**src/rtl/mac_array_seq_ctrl.sv**
```systemverilog
`timescale 1ns/1ps
`default_nettype none
// ============================================================================
// Module   : mac_array_seq_ctrl
// Purpose  : Sequencer for an 8-MAC systolic row and its input FIFOs
//            (ROWS A-row FIFOs plus one B FIFO). Steers a byte-wide load
//            stream into the FIFOs, waits for the FIFO flags to settle, then
//            issues skewed FIFO reads and MAC clear/enable so that MAC i sees
//            A[i][k] together with B[k]. Pulses done when every accumulator
//            holds its final dot product.
// Ports    : clk, rst_n           clock, asynchronous active-low reset
//            start_i              begin a load+compute sequence (IDLE only)
//            busy_o, done_o       status; done is a one-cycle pulse
//            err_o                sticky: read issued to an empty FIFO
//            ld_valid_i/ld_data_i/ld_ready_o   load stream handshake
//            wr_data_o            shared FIFO write data (= ld_data_i)
//            wrreq_A_o/wrreq_B_o  FIFO write requests
//            wrfull_A_i/wrfull_B_i FIFO full flags
//            rdreq_A_o/rdreq_B_o  FIFO read requests
//            rdempty_A_i/rdempty_B_i FIFO empty flags
//            mac_clr_o, mac_en_o  MAC accumulator clear / chain-head enable
// Revision : 1.0  initial release
// ============================================================================
module mac_array_seq_ctrl #(
  parameter int ROWS       = 8,
  parameter int COLS       = 8,
  parameter int DATA_WIDTH = 8,
  parameter int FIFO_LAT   = 1,
  parameter int SYNC_WAIT  = 3
) (
  input  logic                  clk,
  input  logic                  rst_n,
  input  logic                  start_i,
  output logic                  busy_o,
  output logic                  done_o,
  output logic                  err_o,
  input  logic                  ld_valid_i,
  input  logic [DATA_WIDTH-1:0] ld_data_i,
  output logic                  ld_ready_o,
  output logic [DATA_WIDTH-1:0] wr_data_o,
  output logic [ROWS-1:0]       wrreq_A_o,
  output logic                  wrreq_B_o,
  input  logic [ROWS-1:0]       wrfull_A_i,
  input  logic                  wrfull_B_i,
  output logic [ROWS-1:0]       rdreq_A_o,
  output logic                  rdreq_B_o,
  input  logic [ROWS-1:0]       rdempty_A_i,
  input  logic                  rdempty_B_i,
  output logic                  mac_clr_o,
  output logic                  mac_en_o
);

  localparam int c_FILL_N = (ROWS + 1) * COLS;
  localparam int c_T_LAST = COLS + ROWS - 2;
  // One shared counter serves fill index, wait, compute time and drain.
  localparam int c_M1     = (c_FILL_N > c_T_LAST + 1) ? c_FILL_N : c_T_LAST + 1;
  localparam int c_M2     = (c_M1 > SYNC_WAIT) ? c_M1 : SYNC_WAIT;
  localparam int c_M3     = (c_M2 > FIFO_LAT + 1) ? c_M2 : FIFO_LAT + 1;
  localparam int CW       = $clog2(c_M3 + 1);
  localparam int SW       = $clog2(ROWS + 1);

  localparam logic [2:0] c_IDLE    = 3'd0;
  localparam logic [2:0] c_FILL    = 3'd1;
  localparam logic [2:0] c_WAIT    = 3'd2;
  localparam logic [2:0] c_COMPUTE = 3'd3;
  localparam logic [2:0] c_DRAIN   = 3'd4;
  localparam logic [2:0] c_DONE    = 3'd5;

  logic [2:0]      state_q, state_d;
  logic [CW-1:0]   cnt_q, cnt_d;
  logic            err_q, err_d;
  logic            busy_q, busy_d;
  logic            done_q, done_d;
  logic [ROWS-1:0] rdreq_A_q, rdreq_A_d;
  logic            rdreq_B_q, rdreq_B_d;
  logic            mac_clr_q, mac_clr_d;
  logic            mac_en_q, mac_en_d;

  logic [SW-1:0]   w_sel;
  logic            w_tgt_full;
  logic            w_xfer;
  int              w_t;
  logic            w_comp;

  // Target FIFO index during FILL: A rows first, then B at index ROWS.
  assign w_sel = SW'(cnt_q / CW'(COLS));

  always_comb begin
    w_tgt_full = wrfull_B_i;
    for (int i = 0; i < ROWS; i++) begin
      if (w_sel == SW'(i)) w_tgt_full = wrfull_A_i[i];
    end
  end

  assign ld_ready_o = (state_q == c_FILL) && !w_tgt_full;
  assign w_xfer     = ld_ready_o && ld_valid_i;
  assign wr_data_o  = ld_data_i;
  assign wrreq_B_o  = w_xfer && (w_sel == SW'(ROWS));

  always_comb begin
    wrreq_A_o = '0;
    for (int i = 0; i < ROWS; i++) begin
      wrreq_A_o[i] = w_xfer && (w_sel == SW'(i));
    end
  end

  // Next-state and counter
  always_comb begin
    state_d = state_q;
    cnt_d   = cnt_q;
    err_d   = err_q | (|(rdreq_A_q & rdempty_A_i)) | (rdreq_B_q & rdempty_B_i);
    case (state_q)
      c_IDLE: begin
        if (start_i) begin
          state_d = c_FILL;
          cnt_d   = '0;
          err_d   = 1'b0;
        end
      end
      c_FILL: begin
        if (w_xfer) begin
          if (cnt_q == CW'(c_FILL_N - 1)) begin
            state_d = c_WAIT;
            cnt_d   = '0;
          end else begin
            cnt_d = cnt_q + 1'b1;
          end
        end
      end
      c_WAIT: begin
        if (cnt_q == CW'(SYNC_WAIT - 1)) begin
          state_d = c_COMPUTE;
          cnt_d   = '0;
        end else begin
          cnt_d = cnt_q + 1'b1;
        end
      end
      c_COMPUTE: begin
        if (cnt_q == CW'(c_T_LAST)) begin
          state_d = c_DRAIN;
          cnt_d   = '0;
        end else begin
          cnt_d = cnt_q + 1'b1;
        end
      end
      c_DRAIN: begin
        if (cnt_q == CW'(FIFO_LAT)) begin
          state_d = c_DONE;
          cnt_d   = '0;
        end else begin
          cnt_d = cnt_q + 1'b1;
        end
      end
      c_DONE:  state_d = c_IDLE;
      default: state_d = c_IDLE;
    endcase
  end

  // Registered outputs are decoded from the next state so that they line
  // up with the state/time slot they belong to.
  assign w_t    = int'(cnt_d);
  assign w_comp = (state_d == c_COMPUTE);

  always_comb begin
    busy_d    = (state_d != c_IDLE);
    done_d    = (state_d == c_DONE);
    mac_clr_d = w_comp && (w_t == 0);
    rdreq_B_d = w_comp && (w_t < COLS);
    mac_en_d  = w_comp && (w_t >= FIFO_LAT) && (w_t <= FIFO_LAT + COLS - 1);
    rdreq_A_d = '0;
    for (int i = 0; i < ROWS; i++) begin
      // Row i is skewed by i cycles so it meets B[k] as B ripples down the row.
      rdreq_A_d[i] = w_comp && (w_t >= i) && (w_t <= i + COLS - 1);
    end
  end

  always_ff @(posedge clk or negedge rst_n) begin
    if (!rst_n) begin
      state_q   <= c_IDLE;
      cnt_q     <= '0;
      err_q     <= 1'b0;
      busy_q    <= 1'b0;
      done_q    <= 1'b0;
      rdreq_A_q <= '0;
      rdreq_B_q <= 1'b0;
      mac_clr_q <= 1'b0;
      mac_en_q  <= 1'b0;
    end else begin
      state_q   <= state_d;
      cnt_q     <= cnt_d;
      err_q     <= err_d;
      busy_q    <= busy_d;
      done_q    <= done_d;
      rdreq_A_q <= rdreq_A_d;
      rdreq_B_q <= rdreq_B_d;
      mac_clr_q <= mac_clr_d;
      mac_en_q  <= mac_en_d;
    end
  end

  assign busy_o    = busy_q;
  assign done_o    = done_q;
  assign err_o     = err_q;
  assign rdreq_A_o = rdreq_A_q;
  assign rdreq_B_o = rdreq_B_q;
  assign mac_clr_o = mac_clr_q;
  assign mac_en_o  = mac_en_q;

endmodule
`default_nettype wire

```
**config.mk**
```make
export PLATFORM = ihp-sg13g2
export DESIGN_NAME = mac_array_seq_ctrl
export DESIGN_NICKNAME = d
export VERILOG_FILES = /design/src/rtl/mac_array_seq_ctrl.sv
export SDC_FILE = /design/constraint.sdc
export NUM_CORES = 1
export LEC_CHECK = 0
export ABC_AREA = 1
export BUFFER_PORTS_ARGS = -buffer_cell sg13g2_buf_2
export CAP_MARGIN = 20
export CORE_UTILIZATION = 40
export DETAILED_ROUTE_END_ITERATION = 10
export PLACE_DENSITY = 0.71
export SKIP_CTS_REPAIR_TIMING = 1
export SYNTH_ARGS = -nofsm -noshare
export SYNTH_HDL_FRONTEND = slang
export SYNTH_SLANG_ARGS = --single-unit
export TNS_END_PERCENT = 20
```
**constraint.sdc**
```tcl
create_clock -name clk -period 2 [get_ports clk]
set_input_delay 0.1 -clock clk [delete_from_list [all_inputs] [get_ports clk]]
set_output_delay 0.1 -clock clk [all_outputs]
set_load 0.01 [all_outputs]
```
==> results.json, run 1 <==
{
  "path_class": "flop to flop",
  "ys_ff_latch": 22,
  "cp_common_cell": "nand2_2",
  "ir_worst_vdd_uv": 2695,
  "rr_worst_depth": 23,
  "cts_sinks": 22,
  "pre_cts_slack_ns": -0.08407,
  "min_from": "rdempty_B_i",
  "die_y_microns": 121.9,
  "ys_types": 28,
  "r2r_end": "rdreq_A_o[6]",
  "setup_ws_ns": -0.01926,
  "numCtsBuffers": 5,
  "post-place-cells": 308,
  "htree_levels": 2,
  "slew_violations": 0,
  "hold_path_class": "primary input to flop",
  "ioPinCount": 62,
  "overflow": 0,
  "seq_area_frac_synth_pct": 35.66,
  "setup_viol": 3,
  "cts_tree": "done",
  "finalNonFillerCells": 350,
  "firstDrtPassIters": 4,
  "avgSynthCellArea_sq_um": 11.95,
  "fmax_mhz": 495.2,
  "grt_busiest_layer": "Metal2",
  "drt_iter0_markers": 100,
  "violations": "setup timing",
  "grt_max_degree": 9,
  "syn_inst": 253,
  "min_to": "err_o",
  "slowest_delay_ns": 0.21,
  "track_usage_pct": 5.578,
  "start_util_pct": 42.07,
  "drt_wl_total_microns": 6629,
  "grt_util_metal4_pct": 0.03215,
  "period_needed_ns": 2.019,
  "yosysWarningCount": 1,
  "hold_viol": 0,
  "syn_nets": 283,
  "final_layout_size_suffix_gt1_share_pct": 32.57,
  "clockBufferDepth": 2,
  "syn_to_final_growth_pct": 31.99,
  "critical_path_buf_inv_count": 4,
  "tightest_slew_ns": 0.3322,
  "remaining_drc_errors": 0,
  "dieArea_sq_um": 14870,
  "cts.root.buffer_cell": "buf_4",
  "fanout_violations": 0,
  "cp_top_family": "simple AND/OR/NAND/NOR gates",
  "avgRoutedWirePerCell_microns": 18.94,
  "power.density_nw_per_um2": 381.0,
  "clock_latency_ns": 0.18,
  "use_metal2_pct": 15.05,
  "whs_ns": 0.1462,
  "rrSetupSlack_ns": -0.02,
  "stdcell_area_sq_um": 3990,
  "dp_hpwl_microns": 5013,
  "status": "finished with violations",
  "cp.arrival_ns": 2.10,
  "utilization_pct": 55.53,
  "grt_pass1_wl_microns": 9612,
  "vias_per_cell": 5.346,
  "finClkSkew_ns": 0.001412,
  "critPathLaunchType": "flop",
  "slowest_stage": "dfrbpq_2",
  "worstHoldPathCells": 3,
  "die_w_microns": 121.9,
  "vias": 1871,
  "grt_pass1_vias": 1728,
  "reg2reg_from": "cnt_q[6]",
  "core_area_sq_um": 7185,
  "rows": 22,
  "antenna_found_initial": 0,
  "gp_congestion": 0.4355,
  "path_max_fanout": 7,
  "finalCritPeriodShare_pct": 101.0,
  "max_slew_margin_pct": 86.75,
  "required_ns": 2.08,
  "power.leakage_nw": 217.0,
  "crit_chain": "nor2_2, a21oi_2, nor2_2, nand2_2, nand2_2, nand2_2, nand2_2, nand2_2, nand2_2, nand3_1, buf_4, buf_8, nand2b_1, nand3_1, nand2_2, inv_4, nand3_1, nand2_2, nor2_2, nand3_1, buf_2, nor2_2, nor2_2",
  "end_kind": "flop",
  "path_clk_slew_ns": 0.04,
  "fillers": 440,
  "ant_nets": 0,
  "n_antenna_cell": 0,
  "port_buffers": 45,
  "cap_viol_max_count": 0,
  "syn_area_sq_um": 3023,
  "rsz0062_at_grt": "true",
  "n_tap_cell": 0,
  "placed_cell_area_sq_um": 3456,
  "nets": 380,
  "metal3_usage_pct": 8.076
}
-- cells in the final DEF (no fill, tap or decap) --
master,n
dfrbpq_1,18
nand2b_1,2
buf_8,1
or3_1,1
buf_1,54
nand2_1,32
and2_1,4
buf_4,7
a21o_1,1
nor2b_2,1
nor3_1,5
nor4_2,1
xnor2_1,1
nand2b_2,1
nand2_2,21
nor2b_1,11
buf_2,47
nand3b_1,1
xor2_1,1
nor2_2,20
dfrbpq_2,4
a21oi_2,4
inv_2,2
nand3_1,18
a22oi_1,5
a221oi_1,1
o21ai_1,5
nor2_1,27
nor4_1,3
inv_1,30
inv_4,2
nand4_1,5
a21oi_1,11
nor3_2,3
-- routing by layer --
metal / vias up / routed length [microns]
Metal5: - / 0
Metal4: 0 / 295
Metal3: 50 / 2376
Metal2: 808 / 3957
Metal1: 1013 / -
-- area by class of cell --
| cell class | instances | area, sq um | area share, % |
|---|---|---|---|
| clock buffers | 5 | 72.58 | 1.819 |
| clock inverters | 2 | 10.89 | 0.2729 |
| inverters | 32 | 188.7 | 4.729 |
| multi-input cells | 185 | 1762 | 44.16 |
| flip-flops and latches | 22 | 1085 | 27.19 |
| repair buffers | 104 | 870.9 | 21.83 |
-- through the flow --
| stage | TNS, ns | power (mW) |
|---|---|---|
| final | -0.03947 | 1.520 |
| after CTS | -0.2984 | 1.346 |
| after floorplan | 0 | 1.024 |
| after detailed placement | -0.2023 | 1.155 |
| after global routing | -1.762 | 1.607 |
| after global placement | -0.04236 | 1.151 |
-- power by group --
part	total (mW)	internal, mW	switching [mW]
sequential	0.672	0.647	0.0252
combinational	0.657	0.263	0.394
clock	0.191	0.0951	0.0957
total	1.52	1.00	0.515
-- Yosys cell counts --
library cell	count	area [sq um]
a221oi_1	1	14.52
inv_4	2	21.77
inv_2	1	7.258
or3_1	1	12.70
nand2b_2	1	14.52
dfrbpq_1	22	1078
nand3b_1	1	12.70
nand2_2	9	97.98
buf_1	10	72.58
nand2_1	44	319.3
a22oi_1	5	54.24
nor2_2	5	54.43
buf_8	3	70.76
nor4_1	4	43.55
o21ai_1	5	45.36
inv_1	29	157.9
xnor2_1	1	14.52
buf_2	1	9.072
nor3_1	8	72.58
and2_1	4	36.29
nand2b_1	2	18.14
nor2_1	42	304.8
a21o_1	1	12.70
nand4_1	5	54.43
nand3_1	18	163.3
nor2b_1	12	108.9
xor2_1	1	14.52
a21oi_1	15	136.1
-- worst register-to-register path, stage by stage (launching register included) --
cell and delay [ns]:
dfrbpq_2 0.21, nor2_2 0.15, a21oi_2 0.10, nor2_2 0.07
nand2_2 0.05, nand2_2 0.04, nand2_2 0.04, nand2_2 0.03
nand2_2 0.05, nand2_2 0.04, nand3_1 0.10, buf_4 0.11
buf_8 0.08, nand2b_1 0.04, nand3_1 0.11, nand2_2 0.13
inv_4 0.05, nand3_1 0.07, nand2_2 0.06, nor2_2 0.06
nand3_1 0.12, buf_2 0.12, nor2_2 0.06, nor2_2 0.04
-- flip-flops by register name, indices dropped and copies added (netlist names) --
signal and cells:
rdreq_A_o 8, cnt_q 7, state_q 3, busy_o 1
done_o 1, err_o 1, mac_clr_o 1
-- cell families (layout without fill, tap and decap cells) --
logic type | count (synthesis) | after routing | share of synthesized area (%)
and+or+nand+nor | 156 | 156 | 43.46
AOI/OAI and AO/OA | 27 | 27 | 8.698
DFF | 22 | 22 | 35.66
buffers and inverters | 46 | 143 | 11.23
xor gates and xnor gates | 2 | 2 | 0.9604
-- how the worst max path moves through the flow --
stage / slack (ns) / startpoint / to / cells past startpoint
2_1_floorplan: 0.14 / cnt_q[5] / rdreq_A_o[7] / 22
3_3_place_gp: -0.04 / cnt_q[3] / rdreq_A_o[7] / 22
3_5_place_dp: -0.08 / cnt_q[4] / rdreq_A_o[7] / 21
4_1_cts: -0.11 / cnt_q[4] / rdreq_A_o[7] / 21
5_1_grt: -0.22 / cnt_q[6] / rdreq_A_o[6] / 23
6_report: -0.02 / cnt_q[6] / rdreq_A_o[6] / 23
Power figures use the tool's default switching activity.
==> run 2, diff against run 1 <==
--- a/config.mk
+++ b/config.mk
@@ -8,6 +8,7 @@
 export ABC_AREA = 1
 export BUFFER_PORTS_ARGS = -buffer_cell sg13g2_buf_2
 export CAP_MARGIN = 20
+export CORE_ASPECT_RATIO = 0.75
 export CORE_UTILIZATION = 40
 export DETAILED_ROUTE_END_ITERATION = 10
 export PLACE_DENSITY = 0.71
==> run 2 against run 1 <==
  * Die area increased by 0.43%
  * The run still ends with setup timing unresolved
  * Non-clock buffer count increased by 8
  * Flip-flop and latch count unchanged
  * Combinational power increased by 3.5%
  * Register-to-register slack got worse by 0.02 ns
  * Sequential power about the same
  * First-iteration DRC count decreased by 7.0%
  * Critical path type unchanged
  * Via count increased by 2.4%
  * Setup slack got worse by 0.023 ns
==> results.json, run 2 (synthesized netlist as in run 1, its figures left out) <==
{
  "power.density_nw_per_um2": 382.1,
  "syn_to_final_growth_pct": 33.97,
  "drt_iter0_markers": 93,
  "cap_viol_max_count": 0,
  "core_area_sq_um": 7171,
  "drt_wl_total_microns": 7027,
  "crit_chain": "nor2_2, nand2_2, nor2b_1, nor2b_1, nand2_1, nand2_2, nand2_2, nand2_2, nand2_2, nand2_2, nand3_1, buf_4, buf_8, buf_2, a21oi_2, nand2b_2, inv_4, nand2_1, nor3_2, nor2_2, nand3_1, buf_4, nor2_1, nor2_1",
  "gp_congestion": 0.4491,
  "setup_ws_ns": -0.04256,
  "grt_pass1_vias": 1866,
  "cp.arrival_ns": 2.11,
  "htree_levels": 2,
  "remaining_drc_errors": 0,
  "period_needed_ns": 2.043,
  "hold_viol": 0,
  "vias_per_cell": 5.349,
  "track_usage_pct": 6.073,
  "tightest_slew_ns": 0.2751,
  "finalCritPeriodShare_pct": 102.1,
  "clockBufferDepth": 2,
  "start_util_pct": 42.16,
  "largest_reg_flops": 8,
  "ant_nets": 0,
  "cts_tree": "done",
  "avgRoutedWirePerCell_microns": 19.63,
  "antenna_found_initial": 0,
  "power.leakage_nw": 212.2,
  "max_slew_margin_pct": 89.03,
  "die_w_microns": 135.4,
  "grt_pass1_wl_microns": 10630,
  "n_antenna_cell": 0,
  "finClkSkew_ns": 0.007790,
  "die_y_microns": 110.3,
  "slew_violations": 0,
  "grt_max_degree": 9,
  "path_class": "flop to flop",
  "pre_cts_slack_ns": -0.1278,
  "final_layout_size_suffix_gt1_share_pct": 31.28,
  "setup_viol": 4,
  "dieArea_sq_um": 14930,
  "n_tap_cell": 0,
  "critPathLaunchType": "flop",
  "numCtsBuffers": 5,
  "cp_common_cell": "nand2_2",
  "ir_worst_vdd_uv": 4473,
  "rsz0062_at_grt": "true",
  "slowest_stage": "dfrbpq_2",
  "dp_hpwl_microns": 5480,
  "rows": 19,
  "ioPinCount": 62,
  "cts.root.buffer_cell": "buf_4",
  "power.total_mw": 1.548,
  "firstDrtPassIters": 4,
  "port_buffers": 45,
  "overflow": 0,
  "end_kind": "flop",
  "path_clk_slew_ns": 0.05,
  "final_cell_mix": "58 x buf_1, 50 x buf_2, 34 x nand2_1",
  "layout_commonest_cell": "buf_1",
  "clock_latency_ns": 0.19,
  "hold_path_class": "primary input to asynchronous set/reset pin",
  "required_ns": 2.07,
  "fmax_mhz": 489.6,
  "nets": 388,
  "status": "finished with violations",
  "vias": 1915,
  "cts_sinks": 22,
  "fanout_violations": 0,
  "path_max_fanout": 7,
  "violations": "setup timing",
  "slowest_delay_ns": 0.20,
  "whs_ns": 0.1412
}
==> run 2: worst max-delay path: cells and delay by family, from the launching register on <==
family	cells	cell delay [ns]
AO/OA/AOI/OAI	1	0.05
flip-flops	1	0.20
buffers and inverters	5	0.45
AND/OR/NAND/NOR	18	1.23
==> run 2: final timing paths <==
check | startpoint | endpoint | slack (ns) | depth (start not counted)
max | cnt_q[6] | rdreq_A_o[6] | -0.04 | 24
min | rst_n | cnt_q[3] | 0.14 | 1
max reg2reg | cnt_q[6] | rdreq_A_o[6] | -0.04 | 24
min reg2reg | state_q[1] | state_q[2] | 0.39 | 2
max in group asynchronous | rst_n | err_o | 1.37 | 3
min in group clk | rdempty_B_i | err_o | 0.14 | 3
==> run 2: layer usage <==
metal   GRT usage, %  routed length, microns  vias to the layer above
Metal1             -                       -                     1037
Metal2         14.30                    3869                      851
Metal3         10.31                    3058                       27
Metal4       0.06177                      98                        0
Metal5             0                       0                        -
==> run 2: metrics by stage <==
step,cells,area [sq um],utilization (%),setup TNS (ns)
after detailed placement,328,3611,50.35,-0.7433
after CTS,335,3694,51.52,-1.157
final,358,4050,56.48,-0.1299
after global routing,358,4050,56.48,-1.258
after global placement,328,3611,50.35,-0.08936
after floorplan,253,3023,-,0
==> run 2: cell type report <==
cell class / instances / area, sq um
repair buffers: 112 / 941.7
inverters: 32 / 188.7
clock inverters: 2 / 10.89
fillers: 429 / 3121
clock buffers: 5 / 72.58
flip-flops and latches: 22 / 1085
multi-input cells: 185 / 1751
==> run 2: where the power goes <==
group	internal [mW]	total (mW)	switching, mW
registers	0.647	0.674	0.0273
clock network	0.0952	0.194	0.0985
logic	0.278	0.680	0.402
==> run 3, diff against run 2 <==
--- a/config.mk
+++ b/config.mk
@@ -12,6 +12,7 @@
 export CORE_UTILIZATION = 40
 export DETAILED_ROUTE_END_ITERATION = 10
 export PLACE_DENSITY = 0.71
+export SETUP_SLACK_MARGIN = 0.02
 export SKIP_CTS_REPAIR_TIMING = 1
 export SYNTH_ARGS = -nofsm -noshare
 export SYNTH_HDL_FRONTEND = slang
==> run 3 against run 2 <==
  * The run still ends with setup timing unresolved
  * Critical path depth grew 1
  * Worst hold slack about the same
  * Register-to-register slack got worse by 0.02 ns
  * Non-clock buffer count is 3 higher
  * Global-route usage is the same
  * Clock power is essentially flat
==> results.json, run 3 (synthesized netlist as in run 1, its figures left out) <==
{
  "final_cell_mix": "63 x buf_1, 47 x buf_2, 32 x nor2_1",
  "nets": 391,
  "clock_latency_ns": 0.19,
  "setup_viol": 5,
  "placed_cell_area_sq_um": 3611,
  "grt_pass1_wl_microns": 10630,
  "cts_tree": "done",
  "status": "finished with violations",
  "metal3_length_microns": 3061,
  "finClkSkew_ns": 0.008065,
  "dieArea_sq_um": 14930,
  "power.total_mw": 1.582,
  "ir_worst_vdd_uv": 3705,
  "whs_ns": 0.1414,
  "power.density_nw_per_um2": 385.4,
  "grt_max_degree": 9,
  "stdcell_area_sq_um": 4104,
  "port_buffers": 45,
  "end_kind": "flop",
  "die_w_microns": 135.4,
  "multi_input_area_sq_um": 1773,
  "cap_viol_max_count": 0,
  "rsz0062_at_grt": "true",
  "remaining_drc_errors": 0,
  "overflow": 0,
  "numCtsBuffers": 5,
  "wl_metal2_microns": 3934,
  "path_class": "flop to flop",
  "slew_violations": 0,
  "pre_cts_slack_ns": -0.1278,
  "dp_hpwl_microns": 5480,
  "gp_congestion": 0.4491,
  "violations": "setup timing",
  "firstDrtPassIters": 4,
  "die_y_microns": 110.3,
  "hold_viol": 0,
  "grt_pass1_vias": 1866,
  "finalCritPeriodShare_pct": 102.9,
  "power.leakage_nw": 210.2,
  "path_max_fanout": 6,
  "cts_sinks": 22,
  "drt_iter0_markers": 119,
  "fanout_violations": 0,
  "critPathLaunchType": "flop",
  "hold_path_class": "primary input to asynchronous set/reset pin",
  "fmax_mhz": 485.7,
  "path_clk_slew_ns": 0.05,
  "n_antenna_cell": 0,
  "start_util_pct": 42.16,
  "htree_levels": 2,
  "syn_to_final_growth_pct": 35.77,
  "ioPinCount": 62,
  "antenna_found_initial": 0,
  "track_usage_pct": 6.073,
  "max_slew_margin_pct": 89.00,
  "rows": 19,
  "ant_nets": 0,
  "fillers": 425,
  "clockBufferDepth": 2,
  "required_ns": 2.08,
  "tightest_slew_ns": 0.2758,
  "fin_setup_tns_ns": -0.2112,
  "core_area_sq_um": 7171,
  "drt_wl_total_microns": 7132,
  "period_needed_ns": 2.059,
  "final_layout_size_suffix_gt1_share_pct": 31.86,
  "cp.arrival_ns": 2.14,
  "regArea_sq_um": 1085,
  "largest_reg_flops": 8,
  "layout_commonest_cell": "buf_1",
  "vias": 1933,
  "avgRoutedWirePerCell_microns": 19.76,
  "cts.root.buffer_cell": "buf_4",
  "n_tap_cell": 0,
  "setup_ws_ns": -0.05873,
  "routed-wl-metal4_microns": 136,
  "vias_per_cell": 5.355
}
-- run 3: cell types whose count changed in the layout (fill, tap and decap cells not counted), sizes merged --
cell / before / now
buf: 117 / 120
-- run 3: path summary, 6_finish.rpt --
| path | start | cells past startpoint | to | slack [ns] |
|---|---|---|---|---|
| max | cnt_q[6] | 25 | rdreq_A_o[6] | -0.06 |
| min | rst_n | 1 | cnt_q[3] | 0.14 |
| max reg2reg | cnt_q[6] | 25 | rdreq_A_o[6] | -0.06 |
| min reg2reg | state_q[1] | 2 | state_q[2] | 0.40 |
| max in group asynchronous | rst_n | 3 | err_o | 1.37 |
| min in group clk | rdempty_B_i | 3 | err_o | 0.14 |
-- run 3: metrics by stage --
| stage | utilization, % | cells |
|---|---|---|
| after detailed placement | 50.35 | 328 |
| after global placement | 50.35 | 328 |
| after CTS | 51.52 | 335 |
| after global routing | 57.24 | 361 |
| final | 57.24 | 361 |
| after floorplan | - | 253 |
-- run 3: final cells by class --
| cell class | count | share of cell area [%] |
|---|---|---|
| clock buffer | 5 | 1.768 |
| inverter | 32 | 4.598 |
| timing repair buffer | 115 | 23.74 |
| clock inverter | 2 | 0.2653 |
| multi-input combinational | 185 | 43.19 |
| sequential | 22 | 26.44 |
-- run 3: worst max-delay path, stage by stage, from the launching register on --
cell and delay (ns):
dfrbpq_2 0.20, nor2_2 0.14, nand2_2 0.09, nor2b_1 0.07, nor2b_1 0.05, nand2_2 0.03, nand2_2 0.04, nand2_2 0.03
nand2_2 0.04, nand2_2 0.03, nand2_2 0.05, nand3_1 0.05, buf_4 0.11, buf_8 0.08, buf_8 0.07, nand3_1 0.09
nand2_1 0.06, nand2_2 0.10, buf_1 0.10, nand2_1 0.05, nor3_2 0.05, nor2_2 0.06, nand3_1 0.10, buf_4 0.11
nor2_1 0.07, nor2_1 0.04
-- run 3: where the power goes --
| group | internal, mW | switching [mW] |
|---|---|---|
| combinational | 0.296 | 0.417 |
| sequential | 0.647 | 0.0281 |
| clock | 0.0952 | 0.0983 |
-- run 3: routing by layer --
metal,track usage (%),vias up,share of wire (%)
Metal1,-,1041,-
Metal2,14.30,854,55
Metal3,10.31,38,43
Metal4,0.06177,0,1.9
Metal5,0,-,0
